<file path="src/rtl/seq_pattern_detector.sv">
// Serial bit-pattern detector with a runtime-loadable pattern, length and overlap mode.
// Produces a registered match pulse, a saturating match count, and a pulse on rejected configuration.
module seq_pattern_detector #(
   parameter int                 MAX_LEN     = 8,
   parameter int                 CNT_W       = 8,
   parameter logic [MAX_LEN-1:0] DEF_PATTERN = MAX_LEN'(8'b0001_0101),
   parameter int                 DEF_LEN     = 5,
   parameter bit                 DEF_OVERLAP = 1'b1,
   localparam int                LEN_W       = $clog2(MAX_LEN + 1)
) (
   input  logic               clk,
   input  logic               reset,
   input  logic               in_valid,
   input  logic               input_data,
   input  logic               cfg_load,
   input  logic [MAX_LEN-1:0] cfg_pattern,
   input  logic [LEN_W-1:0]   cfg_len,
   input  logic               cfg_overlap,
   input  logic               clear,
   output logic               sequence_detected,
   output logic [CNT_W-1:0]   match_count,
   output logic               cfg_err
);

   typedef enum logic {
      FILL = 1'b0,
      HUNT = 1'b1
   } state_t;

   state_t             state_reg;
   logic [MAX_LEN-1:0] hist_reg;
   logic [LEN_W-1:0]   fill_reg;
   logic [MAX_LEN-1:0] pattern_reg;
   logic [LEN_W-1:0]   len_reg;
   logic               overlap_reg;
   logic               sequence_detected_reg;
   logic [CNT_W-1:0]   match_count_reg;
   logic               cfg_err_reg;

   logic [MAX_LEN-1:0] hist_next;
   logic [LEN_W-1:0]   fill_next;
   logic [MAX_LEN-1:0] len_mask;
   logic               reached;
   logic               bits_equal;
   logic               match;
   logic               cfg_ok;

   // Only the low len bits of the history take part in the compare.
   for (genvar gi = 0; gi < MAX_LEN; gi++) begin : g_len_mask
      assign len_mask[gi] = (LEN_W'(gi) < len_reg);
   end

   assign hist_next  = {hist_reg[MAX_LEN-2:0], input_data};
   assign fill_next  = (fill_reg == LEN_W'(MAX_LEN)) ? fill_reg : fill_reg + LEN_W'(1);
   assign reached    = (state_reg == HUNT) || (fill_next >= len_reg);
   assign bits_equal = (((hist_next ^ pattern_reg) & len_mask) == '0);
   assign match      = reached && bits_equal;
   assign cfg_ok     = (cfg_len != '0) && (cfg_len <= LEN_W'(MAX_LEN));

   always_ff @(posedge clk or negedge reset) begin
      if (!reset) begin
         state_reg             <= FILL;
         hist_reg              <= '0;
         fill_reg              <= '0;
         pattern_reg           <= DEF_PATTERN;
         len_reg               <= LEN_W'(DEF_LEN);
         overlap_reg           <= DEF_OVERLAP;
         sequence_detected_reg <= 1'b0;
         match_count_reg       <= '0;
         cfg_err_reg           <= 1'b0;
      end else begin
         sequence_detected_reg <= 1'b0;
         cfg_err_reg           <= 1'b0;
         if (cfg_load) begin
            if (cfg_ok) begin
               pattern_reg <= cfg_pattern;
               len_reg     <= cfg_len;
               overlap_reg <= cfg_overlap;
               fill_reg    <= '0;
               state_reg   <= FILL;
            end else begin
               cfg_err_reg <= 1'b1;
            end
         end else if (clear) begin
            hist_reg        <= '0;
            fill_reg        <= '0;
            match_count_reg <= '0;
            state_reg       <= FILL;
         end else if (in_valid) begin
            hist_reg <= hist_next;
            if (match) begin
               sequence_detected_reg <= 1'b1;
               if (match_count_reg != {CNT_W{1'b1}}) begin
                  match_count_reg <= match_count_reg + CNT_W'(1);
               end
               // Non-overlap flushes the fill so the next match needs len fresh bits.
               if (overlap_reg) begin
                  fill_reg  <= fill_next;
                  state_reg <= HUNT;
               end else begin
                  fill_reg  <= '0;
                  state_reg <= FILL;
               end
            end else begin
               fill_reg  <= fill_next;
               state_reg <= reached ? HUNT : FILL;
            end
         end
      end
   end

   assign sequence_detected = sequence_detected_reg;
   assign match_count       = match_count_reg;
   assign cfg_err           = cfg_err_reg;

endmodule

</file>
<file path="config.mk">
export PLATFORM = ihp-sg13g2
export DESIGN_NAME = seq_pattern_detector
export DESIGN_NICKNAME = d
export VERILOG_FILES = /design/src/rtl/seq_pattern_detector.sv
export SDC_FILE = /design/constraint.sdc
export NUM_CORES = 1
export LEC_CHECK = 0
export BUFFER_PORTS_ARGS = -buffer_cell sg13g2_buf_4
export CAP_MARGIN = 20
export CELL_PAD_IN_SITES_DETAIL_PLACEMENT = 1
export CELL_PAD_IN_SITES_GLOBAL_PLACEMENT = 1
export CORE_MARGIN = 20
export CORE_UTILIZATION = 41
export CTS_CLUSTER_SIZE = 8
export DETAILED_ROUTE_END_ITERATION = 16
export PLACE_DENSITY = 0.77
export SYNTH_ARGS = -nofsm -noshare
export SYNTH_HDL_FRONTEND = slang
export SYNTH_SLANG_ARGS = --single-unit
</file>
<file path="constraint.sdc">
create_clock -name clk -period 1.6 [get_ports clk]
set_clock_uncertainty 0.15 [all_clocks]
set_input_delay 0.48 -clock clk [delete_from_list [all_inputs] [get_ports clk]]
set_output_delay 0.48 -clock clk [all_outputs]
set_load 0.03 [all_outputs]
</file>
== After elaboration in Yosys (flattened, before gate mapping) ==
Cells that the tools add are included.

* Register bits after elaboration: 35
* Bits of input ports: 19

* Eq/ne operators: 3
* Bitwise operators: 3
* Add/sub/neg operators: 2
* Muxes and demuxes: 26
* Magnitude comparators: 10
* Reductions and logical operators: 13

{| class="wikitable"
|+ Operator list
! kind !! count
|-
| $mux W8 || 4
|-
| $mux W4 || 7
|-
| $lt A3 B4 Y1 const A || 4
|-
| $mux W7 || 2
|-
| $mux W1 || 13
|-
| $add A8 B1 Y8 const B || 1
|-
| $and A8 B8 Y8 || 1
|-
| $logic_not A8 Y1 || 1
|-
| $lt A1 B4 Y1 const A || 2
|-
| $lt A2 B4 Y1 const A || 2
|-
| $ne A8 B8 Y1 const B || 1
|-
| $xor A8 B8 Y8 || 1
|-
| $reduce_and A2 Y1 || 3
|-
| $reduce_bool A2 Y1 || 3
|-
| $add A4 B1 Y4 const B || 1
|-
| $eq A4 B4 Y1 const B || 1
|-
| $ge A4 B4 Y1 || 1
|-
| $le A4 B4 Y1 const B || 1
|-
| $reduce_and A4 Y1 || 1
|-
| $reduce_bool A4 Y1 || 1
|-
| $reduce_bool A3 Y1 || 1
|-
| $logic_and A1 B1 Y1 || 2
|-
| $ne A2 B1 Y1 const B || 1
|-
| $logic_or A1 B1 Y1 || 1
|-
| $not A1 Y1 || 1
|}

== Longest topological paths before layout ==
* Depth in word-level cells: 9
* Depth in mapped cells: 8

== Worst setup path after synthesis ==
Ideal clock, no wire load.

* Path kind: input port to flip-flop
* Start: input port input_data
* End: register match_count_reg[4], in the netlist match_count[4]
* Arrival time: 1.444 ns
* Setup slack: -0.113 ns
* Stages on the path: 8
* Cell sequence: xor2_1 > nand4_1 > a221oi_1 > and4_1 > o21ai_1 > buf_1 > or4_1 > nand3_1

* Cells in the longest elaborated chain, start to end: 6

{| class="wikitable"
|+ RTL lines
! element !! RTL line !! RTL
|-
| from (decl) || 14 || <nowiki>input logic input_data,</nowiki>
|-
| $xor A8 B8 Y8 || 56 || <nowiki>assign bits_equal = (((hist_next ^ pattern_reg) & len_mask) == '0);</nowiki>
|-
| $and A8 B8 Y8 || 56 ||
|-
| $logic_not A8 Y1 || 56 ||
|-
| $logic_and A1 B1 Y1 || 57 || <nowiki>assign match = reached && bits_equal;</nowiki>
|-
| $reduce_bool A2 Y1 (no line) || -- ||
|-
| $reduce_and A4 Y1 (no line) || -- ||
|-
| to (signal assigned) || 94 || <nowiki>match_count_reg <= match_count_reg + CNT_W'(1);</nowiki>
|-
| to (decl) || 37 || <nowiki>logic [CNT_W-1:0] match_count_reg;</nowiki>
|}

No other way between the ends.
A chain may end at the register's enable or synchronous reset.

== Worst setup path after layout ==
* Start: input port input_data
* End: register match_count_reg[3], in the netlist match_count[3]

Same word-level chain as after synthesis.

==> results by group <==
Worst setup path
  • Slowest-stage cell, CP: a221oi_1
  • Required time worst endpoint: 1560 ps
  • Critical R2R Launch: fill_reg[3]$_DFFE_PN0P_
  • Slowest Stage Delay on Critical Path: 220 ps
  • Cells along the critical path: buf_16 -> xor2_1 -> nand4_1 -> a221oi_1 -> and4_1 -> o21ai_1 -> buf_4 -> or4_1 -> nand3_1
  • Crit-path max FO: 8
  • Startpoint types: input port
  • CP endpoint kind: flip-flop
  • WS Path Type: in2reg
  • Reg2Reg Depth: 9
  • RR Endpoint: match_count[5]$_DFFE_PN0P_
  • Flop-to-flop setup slack: 50 ps
  • Worst Path Arrival: 1580 ps

Die
  • Core ar.: 0.00789 mm^2
  • FP Rows: 23
  • Initial core utilization: 0.433
  • Die area: 0.0172 mm^2
  • Die height: 131 um
  • I/O pin count: 29
  • Width of the die: 131 um
  • Tap Cells: 0

Drt
  • Routed WL: 6.83 mm
  • Avg WL per Cell: 24.1 um
  • Via Count: 1,680
  • Via density: 5.94
  • DR iter-0 viols: 59
  • Antenna Nets Post-Route: 0
  • DRC viols: 0
  • Pre-antenna DRT Iters: 4

Synthesis
  • Synth warn: 1
  • Register area share after synthesis: 0.502
  • Synth top cells by count: dfrbpq_1, o21ai_1, nand2_1
  • Syn avg cell area: 16.0 um^2
  • Area leader, netlist: dfrbpq_1
  • Synth Net Count: 233
  • Main synth FF type: dfrbpq_1
  • Synth Cell Area: 0.00341 mm^2
  • Mapped Cells: 214
  • Synthesis-stage register bit count: 35
  • Post-synth top area share: 0.502
  • Yosys cell types: 27
  • Top cells by area, synth: dfrbpq_1, o21ai_1, nand2_1, xnor2_1, mux2_1

GRT
  • Largest net degree at the start of global routing: 9
  • Tot GR Track Use: 0.0575
  • First-pass GRT wire length: 11.1 mm
  • Initial antenna violation count: 0
  • Vias in the first global route: 1,794
  • GRT overflow: 0

STA
  • Pins Over Slew Limit: 0
  • Finish-stage setup viols: 5
  • Worst slew margin: 0.888
  • Final period utilization: 1.02
  • Post-route setup slack: -24.6 ps
  • Slew at the pin with the worst max-slew slack: 280 ps
  • RSZ-0062 raised after global routing: true
  • Fin Setup TNS: -65.6 ps
  • Tmin final: 1620 ps
  • F_max: 0.616 GHz
  • Final hold violations: 0
  • Max-fanout violation count: 0

CTS
  • CTS tree: done
  • Reg clk slew, reported paths: 40 ps
  • Clock buffer depth: 2
  • Num CTS Buffers: 9
  • H-tree depth: 3
  • Clk root buf: buf_4
  • Clk Latency, worst-skew pair: 220 ps
  • CTS Sinks: 35

Min path
  • Hold worst-path end: overlap_reg$_DFFE_PN1P_
  • Class of the worst hold path: reg2reg
  • Hold Path Cell Cnt: 2
  • Hold Path Origin: overlap_reg$_DFFE_PN1P_

Final layout
  • Nets: 299
  • Ant. Diodes: 0
  • Final Cell Area: 0.00424 mm^2
  • Proportion of layout cells with a drive suffix above 1: 0.173
  • Cell Count, Final, Fillers Out: 283
  • Synth-to-layout area growth: 24.2%
  • Post-layout util: 0.538

Placed design
  • Detail Placement HPWL: 5.33 mm
  • Dpl cell area: 0.00400 mm^2
  • Placed Cells incl. Taps: 265
  • Place WS: -291 ps
  • Port buffer count: 28
  • Final Wtd Congestion: 0.505

Flow run
  • Max-cap violations: 0

Power
  • Power per standard cell area: 476 mW/mm^2
  • Leak: 224 nW
  • Peak VDD IR: 4.47 mV

Outcome
  • Status: finished with violations
  • Failing checks: setup timing
[worst max-delay path by stage]
stage	from	end	depth (start not counted)
6_report	input_data	match_count[3]$_DFFE_PN0P_	9
5_1_grt	input_data	match_count[3]$_DFFE_PN0P_	9
4_1_cts	input_data	match_count[5]$_DFFE_PN0P_	9
3_5_place_dp	input_data	match_count[5]$_DFFE_PN0P_	9
3_3_place_gp	input_data	match_count[5]$_DFFE_PN0P_	9
2_1_floorplan	input_data	fill_reg[0]$_DFFE_PN0P_	7
[metrics by stage]
stage | hold slack, ps | power [W]
final | 151 | 0.00202
after global routing | 171 | 0.00211
after CTS | 158 | 0.00203
after detailed placement | 147 | 0.00160
after global placement | 133 | 0.00159
after floorplan | 112 | 0.00148
[worst max-delay path: cells and delay by family]
| family | cells | cell delay (ps) |
|---|---|---|
| compound gates | 2 | 290 |
| simple gates | 4 | 510 |
| buf+inv | 2 | 160 |
| xor+xnor | 1 | 130 |
[final cells by class]
type / instances / area, um^2
Clock buffer: 9 / 131
Inverter: 15 / 81.6
Timing Repair Buffer: 62 / 702
Sequential cell: 35 / 1720
Clock inverter: 5 / 27.2
Fill cell: 543 / 3650
Multi-Input combinational cell: 157 / 1580
[per-layer routing]
layer,vias up,wire length (um),global-route usage
Metal5,-,44,0
Metal2,750,3620,0.146
Metal1,912,-,-
Metal3,13,3060,0.0913
Metal4,5,114,0
[power by group]
part,internal (W),switching [W]
clock,0.000215,0.000207
sequential,0.00128,0.0000461
combinational,0.000132,0.000138
total,0.00163,0.000390
[cell families after synthesis]
logic type / count (synthesis) / share of synthesized area
AND/OR/NAND/NOR: 81 / 0.210
AO/OA/AOI/OAI: 56 / 0.158
flip-flops: 35 / 0.502
buffers and inverters: 22 / 0.0388
XOR/XNOR: 14 / 0.0595
multiplexers: 6 / 0.0319
[what timing repair did]
action,CTS,global route
resized for setup,3,5
pin swaps,4,7
cloned,0,0
hold endpoints to repair,0,0
setup buffers,1,3
setup endpoints to repair,8,14
hold buffers,0,0
[placed cells by master, fill, tap and decap left out, types with 2 or more instances in the layout]
cell,instances
or2_1,2
buf_2,6
xor2_1,5
dfrbpq_2,2
and4_1,3
a21oi_1,8
a22oi_1,9
inv_1,20
nor3_1,2
buf_1,27
buf_4,37
or4_1,3
xnor2_1,9
nor2_1,14
nor4_1,2
nand2b_1,3
mux2_1,6
nor2b_1,6
and2_1,2
dfrbpq_1,33
nand3_1,7
a221oi_1,2
nand2_1,29
and3_1,2
o21ai_1,35
nand4_1,2
Note: power is estimated with default switching activity, not from simulation.
